**config.mk**
```make
export PLATFORM = asap7
export DESIGN_NAME = fifo_rd_ctrl
export DESIGN_NICKNAME = d
export VERILOG_FILES = /design/src/rtl/fifo_rd_ctrl.sv
export SDC_FILE = /design/constraint.sdc
export NUM_CORES = 1
export LEC_CHECK = 0
export ABC_AREA = 1
export BUFFER_PORTS_ARGS = -buffer_cell BUFx3_ASAP7_75t_R
export CORE_ASPECT_RATIO = 0.75
export CORE_MARGIN = 1.5
export CORE_UTILIZATION = 25
export CORNER = TC
export DETAILED_ROUTE_END_ITERATION = 6
export GPL_ROUTABILITY_DRIVEN = 1
export MAX_ROUTING_LAYER = M5
export PLACE_DENSITY = 0.55
export REMOVE_ABC_BUFFERS = 1
export SLEW_MARGIN = 30
export SYNTH_ARGS = -nofsm -noshare
export SYNTH_HDL_FRONTEND = slang
export SYNTH_SLANG_ARGS = --single-unit
```
**constraint.sdc**
```tcl
# times in ps, capacitances in fF
create_clock -name rclk -period 353 [get_ports rclk]
set_input_delay 88.25 -clock rclk [delete_from_list [all_inputs] [get_ports rclk]]
set_output_delay 88.25 -clock rclk [all_outputs]
set_load 5 [all_outputs]
```
**src/rtl/fifo_rd_ctrl.sv**
```systemverilog
// Read-side controller of the asynchronous FIFO: read pointer, wptr synchronizer, empty flag and a one-word output stage.
// Optional almost-empty output is built only when RD_AEMPTY_EN is defined.
module fifo_rd_ctrl #(
    parameter int DATASIZE      = 8,
    parameter int ADDRSIZE      = 4,
    parameter int AEMPTY_THRESH = 2
) (
    input  logic                rclk,
    input  logic                rrst_n,
    input  logic [ADDRSIZE:0]   wptr,
    input  logic [DATASIZE-1:0] rdata_mem,
    output logic [ADDRSIZE-1:0] raddr,
    output logic [ADDRSIZE:0]   rptr,
    output logic                rempty,
    output logic                rvalid,
    input  logic                rready,
`ifdef RD_AEMPTY_EN
    output logic                raempty,
`endif
    output logic [DATASIZE-1:0] rdata
);

    if (AEMPTY_THRESH < 0 || AEMPTY_THRESH >= 2**(ADDRSIZE+1)) begin : g_bad_aempty_thresh
        $error("fifo_rd_ctrl: AEMPTY_THRESH out of range");
    end

    logic [ADDRSIZE:0]   rq1_wptr_q, rq2_wptr_q;
    logic [ADDRSIZE:0]   rbin_q, rbin_d;
    logic [ADDRSIZE:0]   rptr_q, rptr_d;
    logic                rempty_q, rempty_d;
    logic                rvalid_q, rvalid_d;
    logic [DATASIZE-1:0] rdata_q, rdata_d;
    logic                fetch;

`ifdef RD_AEMPTY_EN
    localparam logic [ADDRSIZE:0] AEMPTY_LIM = (ADDRSIZE+1)'(AEMPTY_THRESH);

    logic              raempty_q, raempty_d;
    logic [ADDRSIZE:0] wq_bin;
    logic [ADDRSIZE:0] unfetched;

    function automatic logic [ADDRSIZE:0] gray2bin(input logic [ADDRSIZE:0] g);
        logic [ADDRSIZE:0] b;
        b[ADDRSIZE] = g[ADDRSIZE];
        for (int i = ADDRSIZE - 1; i >= 0; i--) begin
            b[i] = b[i+1] ^ g[i];
        end
        return b;
    endfunction
`endif

    always_comb begin
        // NOTE: every *_d gets a default before any branch so no path leaves it unassigned (no latch).
        rdata_d  = rdata_q;
        rvalid_d = rvalid_q;
        fetch    = !rempty_q && (!rvalid_q || rready);
        rbin_d   = rbin_q + {{ADDRSIZE{1'b0}}, fetch};
        rptr_d   = (rbin_d >> 1) ^ rbin_d;
        rempty_d = (rptr_d == rq2_wptr_q);

        // A consume without a refill drains the stage; a fetch always refills it.
        if (fetch) begin
            rdata_d  = rdata_mem;
            rvalid_d = 1'b1;
        end else if (rvalid_q && rready) begin
            rvalid_d = 1'b0;
        end
    end

`ifdef RD_AEMPTY_EN
    always_comb begin
        wq_bin    = gray2bin(rq2_wptr_q);
        unfetched = wq_bin - rbin_d;
        raempty_d = (unfetched <= AEMPTY_LIM);
    end
`endif

    // NOTE: non-blocking assignments so every flop samples pre-edge values regardless of statement order.
    always_ff @(posedge rclk or negedge rrst_n) begin
        if (!rrst_n) begin
            // NOTE: synchronizer flops are reset too, so rempty compares against a known pointer out of reset.
            rq1_wptr_q <= '0;
            rq2_wptr_q <= '0;
            rbin_q     <= '0;
            rptr_q     <= '0;
            rempty_q   <= 1'b1;
            rvalid_q   <= 1'b0;
            rdata_q    <= '0;
`ifdef RD_AEMPTY_EN
            raempty_q  <= 1'b1;
`endif
        end else begin
            rq1_wptr_q <= wptr;
            rq2_wptr_q <= rq1_wptr_q;
            rbin_q     <= rbin_d;
            rptr_q     <= rptr_d;
            rempty_q   <= rempty_d;
            rvalid_q   <= rvalid_d;
            rdata_q    <= rdata_d;
`ifdef RD_AEMPTY_EN
            raempty_q  <= raempty_d;
`endif
        end
    end

    assign raddr  = rbin_q[ADDRSIZE-1:0];
    assign rptr   = rptr_q;
    assign rempty = rempty_q;
    assign rvalid = rvalid_q;
    assign rdata  = rdata_q;
`ifdef RD_AEMPTY_EN
    assign raempty = raempty_q;
`endif

endmodule

```
==> impl_metrics.py, run 1 <==
metrics = {
    "setup_path": {
        "reg2reg_slack_ps": 75,
        "required_ps": 265,
        "critical_path_arrival_ps": 208,
        "r2r_cells": 7,
        "worstSetupStartpoint": "rbin_q[3]$_DFF_PN0_",
        "crit_fanout": 8,
        "endpoint": "raddr[3]",
        "worstReg2RegEnd": "rempty$_DFF_PN1_",
        "critical_path.startpoint_type": "register",
        "end_kind": "output pin",
        "crit_type": "register to output pin",
        "reg2reg_from": "rvalid$_DFFE_PN0P_",
    },
    "sta": {
        "relSlewSlack_pct": 71.3,
        "worst_pin_slew_ps": 91.7,
        "finalCritPeriodShare_pct": 84.0,
        "fmax_mhz": 3370,
        "final_hold_viol_count": 0,
        "skew_ps": 4.27,
        "finalCriticalPeriod_ps": 297,
        "setup_viol": 0,
        "slew_viol_final": 0,
        "finalSetupTns_ps": 0,
        "rsz0062_at_grt": "no",
    },
    "flow_run": {
        "maxCapViolations": 0,
    },
    "layout": {
        "final_cells": 243,
        "area_delta_synth_final_pct": 33.3,
        "fill_cells": 371,
        "drive_gt1_share_pct": 32.8,
        "utilization_pct": 34.9,
        "final_area_sq_um": 25.7,
        "diodes": 0,
        "final_nets": 204,
    },
    "hold_path": {
        "hp-class": "input pin to register",
    },
    "yosys": {
        "netlist_area_sq_um": 19.3,
        "avgSynthCellArea_sq_um": 0.158,
        "ys_seq_area_share_pct": 57.0,
        "netlist_top_cells_area": "DFFASRHQNx1 (57%), NAND2x1 (6.8%), INVx1 (6.6%)",
        "synth_top_area_share_pct": 57.0,
        "yosys.area.top_type": "DFFASRHQNx1",
        "postSynthCellCount": 122,
        "synthDistinctLibCells": 18,
        "ys_ff_latch": 29,
        "ys_warn_count": 1,
    },
    "detailed_routing": {
        "dr.pass1.iters": 2,
        "vias": 1122,
        "wl_per_cell_um": 1.28,
        "wirelength_um": 311,
        "drc_errors": 0,
        "drtIter0Drc": 31,
        "vias_per_cell": 4.62,
        "antenna_left": 0,
    },
    "global_routing": {
        "track_usage_pct": 3.86,
        "grt_max_degree": 30,
        "grt_pass1_wl_um": 516,
        "gr-total-overflow": 0,
        "grt_pass1_vias": 1099,
    },
    "outcome": {
        "outcome": "complete, no violations",
    },
    "clock_tree": {
        "cts_buffers": 5,
        "cts_sinks": 29,
        "cts.repair.resized": 0,
        "cts_tree": "built",
        "clkTransAtPathRegs_ps": 29,
        "ctsHoldBuffers": 0,
        "h-tree-depth": 2,
        "clk_latency_ps": 49,
        "clock_path_buffers": 2,
        "clock-root-buffer": "BUFx2",
        "cts_setup_buffers": 0,
    },
    "placement": {
        "gp_congestion": 0.566,
        "place_hpwl_um": 252,
        "dp.cells": 235,
        "port_buffers": 34,
        "post_dp_cell_area_sq_um": 24.8,
    },
    "power": {
        "p_sw_mw": 0.189,
        "switching_share_pct": 42.7,
        "p_clk_share_pct": 17.6,
        "p_int_mw": 0.253,
        "irDropWorstVdd_mv": 4.30,
        "p_leak_nw": 15.8,
        "power_frac_comb_pct": 49.3,
        "pwr_density_cell_nw_per_um2": 17200,
        "seqPwrFrac_pct": 33.1,
    },
    "floorplanning": {
        "num_io_pins": 35,
        "die_x_um": 13.1,
        "dieArea_sq_um": 139,
        "core_sq_um": 73.6,
        "rows": 27,
        "die_y_um": 10.6,
        "initial_utilization_pct": 26.2,
    },
}
==> worst max-delay path, cell delays in order, from the launching register on <==
cell         delay, ps
DFFASRHQNx1         84
INVx2               39
BUFx3               34
==> metrics by stage <==
step	setup slack (ps)	total power, mW	hold WS (ps)
2_1_floorplan	5.12	0.316	46.6
3_3_place_gp	51.8	0.372	46.8
3_5_place_dp	48.5	0.371	47.1
4_1_cts	54.5	0.448	31.5
5_1_grt	47.8	0.460	29.1
6_report	56.4	0.443	33.3
==> final cells by class <==
| class | count | area [sq um] | share of cell area [%] |
|---|---|---|---|
| clock buffer | 8 | 0.919 | 3.57 |
| inverter | 32 | 1.47 | 5.73 |
| multi-input combinational | 56 | 6.42 | 25.0 |
| sequential | 29 | 11.0 | 42.8 |
| tap | 54 | 1.57 | 6.13 |
| tie | 29 | 1.27 | 4.93 |
| timing repair buffer | 35 | 3.06 | 11.9 |
==> worst min-delay path by stage <==
stage	cells after the start	startpoint	to	slack, ps
floorplan	1	rq1_wptr_q[0]$_DFF_PN0_	rq2_wptr_q[0]$_DFF_PN0_	47
global placement	1	rq1_wptr_q[2]$_DFF_PN0_	rq2_wptr_q[2]$_DFF_PN0_	47
detailed placement	1	rq1_wptr_q[4]$_DFF_PN0_	rq2_wptr_q[4]$_DFF_PN0_	47
CTS	1	wptr[1]	rq1_wptr_q[1]$_DFF_PN0_	31
global route	1	wptr[1]	rq1_wptr_q[1]$_DFF_PN0_	29
finish	1	wptr[1]	rq1_wptr_q[1]$_DFF_PN0_	33
==> state kept, by name, indices dropped and copies added, names as in the netlist <==
| signal | cells |
|---|---|
| rptr | 4 |
| rdata | 8 |
| rempty | 1 |
| rvalid | 1 |
| rq1_wptr_q | 5 |
| rbin_q | 5 |
| rq2_wptr_q | 5 |
==> logic make-up (layout without fill, tap and decap cells) <==
kind of cell,count (synthesis),in the layout,synth area share [%]
AO/OA/AOI/OAI,24,24,13.9
XOR/XNOR,6,6,5.14
buffers and inverters,36,75,9.52
flip-flops,29,29,57.0
other,1,29,0.227
AND/OR/NAND/NOR,26,26,14.2
==> cells in the mapped netlist, drive strengths merged <==
cell type	count
INV	32
DFFASRHQN	29
NAND2	18
OAI21	10
OA21	8
AOI21	6
XOR2	6
BUF	4
NOR2	3
NOR3	3
AND2	1
NAND3	1
TIEHI	1
==> power groups by stage <==
| stage | logic [mW] | clock network (mW) | registers, mW |
|---|---|---|---|
| finish | 0.218 | 0.0780 | 0.146 |
| floorplan | 0.169 | 0 | 0.147 |
| global route | 0.231 | 0.0815 | 0.148 |
| global placement | 0.222 | 0 | 0.150 |
| detailed placement | 0.222 | 0 | 0.149 |
| CTS | 0.222 | 0.0793 | 0.147 |
==> metal layers <==
layer	up-vias	part of all wire, %	track usage (%)	wire length (um)
M1	456	-	-	-
M2	600	45	6.59	141
M3	46	42	4.96	131
M4	20	7.4	1.81	23
M5	0	5.1	1.35	16
M6	0	0	-	0
M7	-	0	-	0
==> cell usage in the layout, fill, tap and decap left out, types with 3 or more instances in the layout <==
| master | instances |
|---|---|
| DFFASRHQNx1 | 29 |
| TIEHIx1 | 29 |
| BUFx2 | 5 |
| OA21x2 | 8 |
| OAI21x1 | 10 |
| XOR2x2 | 4 |
| NAND2x1 | 15 |
| NOR3x1 | 3 |
| BUFx3 | 35 |
| NOR2x1 | 3 |
| NAND2x2 | 3 |
| INVx1 | 29 |
| AOI21x1 | 6 |
Power figures use the tool's default switching activity.
==> inputs of run 2 (changes only) <==
Clock period 353 ps to 290 ps, I/O delays scaled along.
==> impl_metrics.py, run 2 (synthesized netlist as in run 1, its figures left out) <==
metrics = {
    "sta": {
        "final_hold_viol_count": 0,
        "hold_ws_ps": 17.7,
        "setup_viol": 0,
        "fmax_mhz": 3660,
        "finalCritPeriodShare_pct": 94.2,
        "slew_viol_final": 0,
        "finalCriticalPeriod_ps": 273,
        "relSlewSlack_pct": 72.1,
        "skew_ps": 4.28,
        "rsz0062_at_grt": "no",
        "worst_pin_slew_ps": 89.4,
    },
    "power": {
        "irDropWorstVdd_mv": 5.17,
        "p_int_mw": 0.310,
        "p_leak_nw": 16.0,
        "p_clk_share_pct": 16.5,
        "seqPwrFrac_pct": 32.4,
        "p_total_mw": 0.543,
        "power_frac_comb_pct": 51.1,
        "pwr_density_cell_nw_per_um2": 21000,
        "switching_share_pct": 42.9,
        "p_sw_mw": 0.233,
    },
    "setup_path": {
        "worstSetupStartpoint": "rbin_q[4]$_DFF_PN0_",
        "crit_chain": "INVx1 > BUFx3",
        "crit_fanout": 4,
        "required_ps": 218,
        "critical_path.startpoint_type": "register",
        "end_kind": "output pin",
        "cpPeakStageDelay_ps": 80,
        "r2r_cells": 7,
        "worstReg2RegEnd": "rempty$_DFF_PN1_",
        "reg2reg_from": "rvalid$_DFFE_PN0P_",
        "critical_path_arrival_ps": 201,
        "endpoint": "rptr[4]",
        "reg2reg_slack_ps": 18,
        "crit_type": "register to output pin",
        "slowest_stage": "DFFASRHQNx1",
    },
    "placement": {
        "gp_congestion": 0.540,
        "port_buffers": 34,
        "place_hpwl_um": 250,
    },
    "layout": {
        "final_common_cell": "BUFx3",
        "final_nets": 207,
        "multiInputGateArea_sq_um": 6.42,
        "area_delta_synth_final_pct": 34.2,
        "fill_cells": 376,
        "largest_reg_flops": 8,
        "diodes": 0,
        "final_cell_mix": "BUFx3 (38), INVx1 (29), DFFASRHQNx1 (29), TIEHIx1 (29), NAND2x1 (15)",
        "drive_gt1_share_pct": 33.9,
        "seqCellArea_sq_um": 11.0,
    },
    "clock_tree": {
        "cts_sinks": 29,
        "h-tree-depth": 2,
        "clkTransAtPathRegs_ps": 29,
        "cts_buffers": 5,
        "cts_tree": "built",
        "clk_latency_ps": 49,
        "clock_path_buffers": 2,
        "clock-root-buffer": "BUFx2",
    },
    "floorplanning": {
        "rows": 27,
        "num_io_pins": 35,
        "dieArea_sq_um": 139,
        "core_sq_um": 73.6,
        "initial_utilization_pct": 26.2,
        "die_y_um": 10.6,
        "die_x_um": 13.1,
    },
    "detailed_routing": {
        "m3_length_um": 135,
        "vias_per_cell": 4.65,
        "m4_length_um": 23,
        "wl_m2_um": 147,
        "vias": 1143,
        "drtIter0Drc": 19,
        "drc_errors": 0,
        "wl_per_cell_um": 1.31,
        "wirelength_um": 323,
        "antenna_left": 0,
        "dr.pass1.iters": 2,
    },
    "flow_run": {
        "maxCapViolations": 0,
    },
    "global_routing": {
        "grt_pass1_vias": 1104,
        "track_usage_pct": 3.98,
        "grt_max_degree": 30,
        "grt_pass1_wl_um": 535,
        "gr-total-overflow": 0,
    },
    "hold_path": {
        "hp-class": "input pin to register",
    },
    "outcome": {
        "outcome": "complete, no violations",
    },
}
-- run 2: cell count changes in the layout (fill, tap and decap cells not counted), sizes merged --
cell	change
BUF	+3
-- run 2: power groups by stage --
stage | logic [mW] | clock network, mW | registers, mW
finish | 0.277 | 0.0897 | 0.176
global route | 0.292 | 0.0945 | 0.178
CTS | 0.273 | 0.0920 | 0.178
detailed placement | 0.272 | 0 | 0.182
global placement | 0.272 | 0 | 0.182
floorplan | 0.206 | 0 | 0.179
-- run 2: how the worst min path moves through the flow --
stage	startpoint	end	slack (ps)	cells past startpoint
after floorplan	rrst_n	rempty$_DFF_PN1_	46	0
after global placement	rq1_wptr_q[4]$_DFF_PN0_	rq2_wptr_q[4]$_DFF_PN0_	47	1
after detailed placement	rq1_wptr_q[3]$_DFF_PN0_	rq2_wptr_q[3]$_DFF_PN0_	47	1
after CTS	wptr[4]	rq1_wptr_q[4]$_DFF_PN0_	16	1
after global routing	wptr[2]	rq1_wptr_q[2]$_DFF_PN0_	14	1
final	wptr[1]	rq1_wptr_q[1]$_DFF_PN0_	18	1
-- run 2: timing repair --
| item | 4_1_cts | 5_1_grt |
|---|---|---|
| hold buffers | 0 | 0 |
| gates resized for setup | 0 | 0 |
| setup endpoints to repair | 0 | 1 |
| setup buffers | 0 | 2 |
-- run 2: worst max-delay path: cells and delay by family, from the launching register on --
kind | cells | cell delay, ps
flip-flops | 1 | 80
buffers and inverters | 2 | 71
-- run 2: per-stage QoR --
stage	setup slack, ps	cell area (sq um)	utilization (%)	instances	TNS (ps)
3_3_place_gp	7.02	24.9	33.8	236	0
2_1_floorplan	-42.8	20.1	-	146	-60.8
6_report	16.9	25.9	35.2	246	0
3_5_place_dp	1.68	24.9	33.8	236	0
4_1_cts	5.52	25.7	34.9	244	0
5_1_grt	5.77	25.9	35.2	246	0
-- run 2: per-layer routing --
metal | vias up | GRT usage [%] | part of all wire [%]
M2 | 620 | 7.00 | 46
M4 | 18 | 1.86 | 7.1
M3 | 44 | 4.87 | 42
M7 | - | - | 0
M6 | 0 | - | 0
M5 | 0 | 1.49 | 5.3
M1 | 461 | - | -
-- run 2: cell type report --
cell class | instances | area share (%)
sequential | 29 | 42.5
multi-input combinational | 56 | 24.8
timing repair buffer | 38 | 12.8
tap | 54 | 6.08
inverter | 32 | 5.69
tie | 29 | 4.90
clock buffer | 8 | 3.27
==> inputs of run 3 (changes only) <==
Settings changed: CTS_BUF_LIST set to BUFx8_ASAP7_75t_R.
==> impl_metrics.py, run 3 (synthesized netlist as in run 1, its figures left out) <==
metrics = {
    "clock_tree": {
        "cts_tree": "built",
        "cts.repair.resized": 0,
        "cts_buffers": 5,
        "clock_path_buffers": 2,
        "cts_setup_buffers": 0,
        "cts_sinks": 29,
        "clkTransAtPathRegs_ps": 13,
        "ctsHoldBuffers": 0,
        "clk_latency_ps": 46,
        "clock-root-buffer": "BUFx8",
        "h-tree-depth": 2,
    },
    "placement": {
        "gp_congestion": 0.540,
        "post-place-ws_ps": 1.68,
        "place_hpwl_um": 250,
        "port_buffers": 34,
    },
    "sta": {
        "worst_pin_slew_ps": 89.4,
        "final_hold_viol_count": 0,
        "fmax_mhz": 3640,
        "finalSetupTns_ps": 0,
        "finalCriticalPeriod_ps": 275,
        "slew_viol_final": 0,
        "finalCritPeriodShare_pct": 94.8,
        "skew_ps": 1.70,
        "worst_slack_ps": 15.1,
        "rsz0062_at_grt": "no",
        "relSlewSlack_pct": 72.1,
        "setup_viol": 0,
    },
    "setup_path": {
        "reg2reg_slack_ps": 22,
        "required_ps": 218,
        "crit_type": "register to output pin",
        "critical_path.startpoint_type": "register",
        "end_kind": "output pin",
        "crit_fanout": 8,
        "critical_path_arrival_ps": 202,
    },
    "detailed_routing": {
        "drc_errors": 0,
        "drtIter0Drc": 20,
        "dr.pass1.iters": 4,
        "wl_per_cell_um": 1.33,
        "vias_per_cell": 4.68,
        "wirelength_um": 324,
        "vias": 1141,
        "antenna_left": 0,
    },
    "power": {
        "p_leak_nw": 16.1,
        "switching_share_pct": 42.5,
        "p_int_mw": 0.317,
        "irDropWorstVdd_mv": 5.22,
        "pwr_density_cell_nw_per_um2": 21300,
        "power_frac_comb_pct": 48.8,
        "p_total_mw": 0.552,
        "p_sw_mw": 0.234,
        "seqPwrFrac_pct": 32.5,
        "p_clk_share_pct": 18.7,
    },
    "floorplanning": {
        "die_y_um": 10.6,
        "initial_utilization_pct": 26.2,
        "core_sq_um": 73.6,
        "rows": 27,
        "dieArea_sq_um": 139,
        "die_x_um": 13.1,
        "num_io_pins": 35,
    },
    "layout": {
        "area_delta_synth_final_pct": 34.3,
        "diodes": 0,
        "final_common_cell": "BUFx3",
        "drive_gt1_share_pct": 32.6,
        "final_nets": 205,
        "largest_reg_flops": 8,
        "utilization_pct": 35.2,
        "final_cell_mix": "BUFx3 (36), INVx1 (30), DFFASRHQNx1 (29), TIEHIx1 (29), NAND2x1 (15)",
    },
    "global_routing": {
        "gr-total-overflow": 0,
        "track_usage_pct": 4.05,
        "grt_max_degree": 30,
        "grt_pass1_wl_um": 540,
        "grt_pass1_vias": 1115,
    },
    "flow_run": {
        "maxCapViolations": 0,
    },
    "hold_path": {
        "hp-class": "input pin to register",
    },
    "outcome": {
        "outcome": "complete, no violations",
    },
}
==> run 3: area by class of cell <==
type	count	area (sq um)
clock buffer	5	0.875
clock inverter	3	0.160
fill	377	47.7
inverter	32	1.47
multi-input combinational	56	6.42
sequential	29	11.0
tap	54	1.57
tie	29	1.27
timing repair buffer	36	3.15
==> run 3: critical path: stages, from the launching register on <==
cell         delay [ps]
DFFASRHQNx1          80
INVx2                40
BUFx3                34
==> run 3: power by group through the flow <==
stage / Sequential, mW / Combinational (mW) / Clock [mW]
floorplan: 0.179 / 0.206 / 0
global placement: 0.182 / 0.272 / 0
detailed placement: 0.182 / 0.272 / 0
CTS: 0.180 / 0.273 / 0.106
global route: 0.181 / 0.283 / 0.109
finish: 0.179 / 0.269 / 0.103
==> run 3: path summary, 6_finish.rpt <==
check	cells past startpoint	endpoint	startpoint
min in group asynchronous	1	rvalid$_DFFE_PN0P_	rrst_n
min reg2reg	1	rq2_wptr_q[2]$_DFF_PN0_	rq1_wptr_q[2]$_DFF_PN0_
max in group asynchronous	1	rempty$_DFF_PN1_	rrst_n
min	1	rq1_wptr_q[3]$_DFF_PN0_	wptr[3]
max reg2reg	7	rempty$_DFF_PN1_	rvalid$_DFFE_PN0P_
max	2	raddr[3]	rbin_q[3]$_DFF_PN0_
==> run 3: layer usage <==
metal  track usage [%]  wire, um  vias up  share of wire (%)
M7                   -         0        -                  0
M5                1.67        20        0                6.2
M2                6.97       143      609                 44
M3                4.98       135       51                 42
M4                1.86        24       24                7.4
M6                   -         0        0                  0
M1                   -         -      457                  -
==> run 3: per-stage QoR <==
stage	cell area [sq um]	hold WS (ps)	std cells
6_report	25.9	26.2	244
5_1_grt	25.9	24.2	244
4_1_cts	25.9	25.2	244
3_5_place_dp	24.9	47.3	236
3_3_place_gp	24.9	46.8	236
2_1_floorplan	20.1	45.8	146
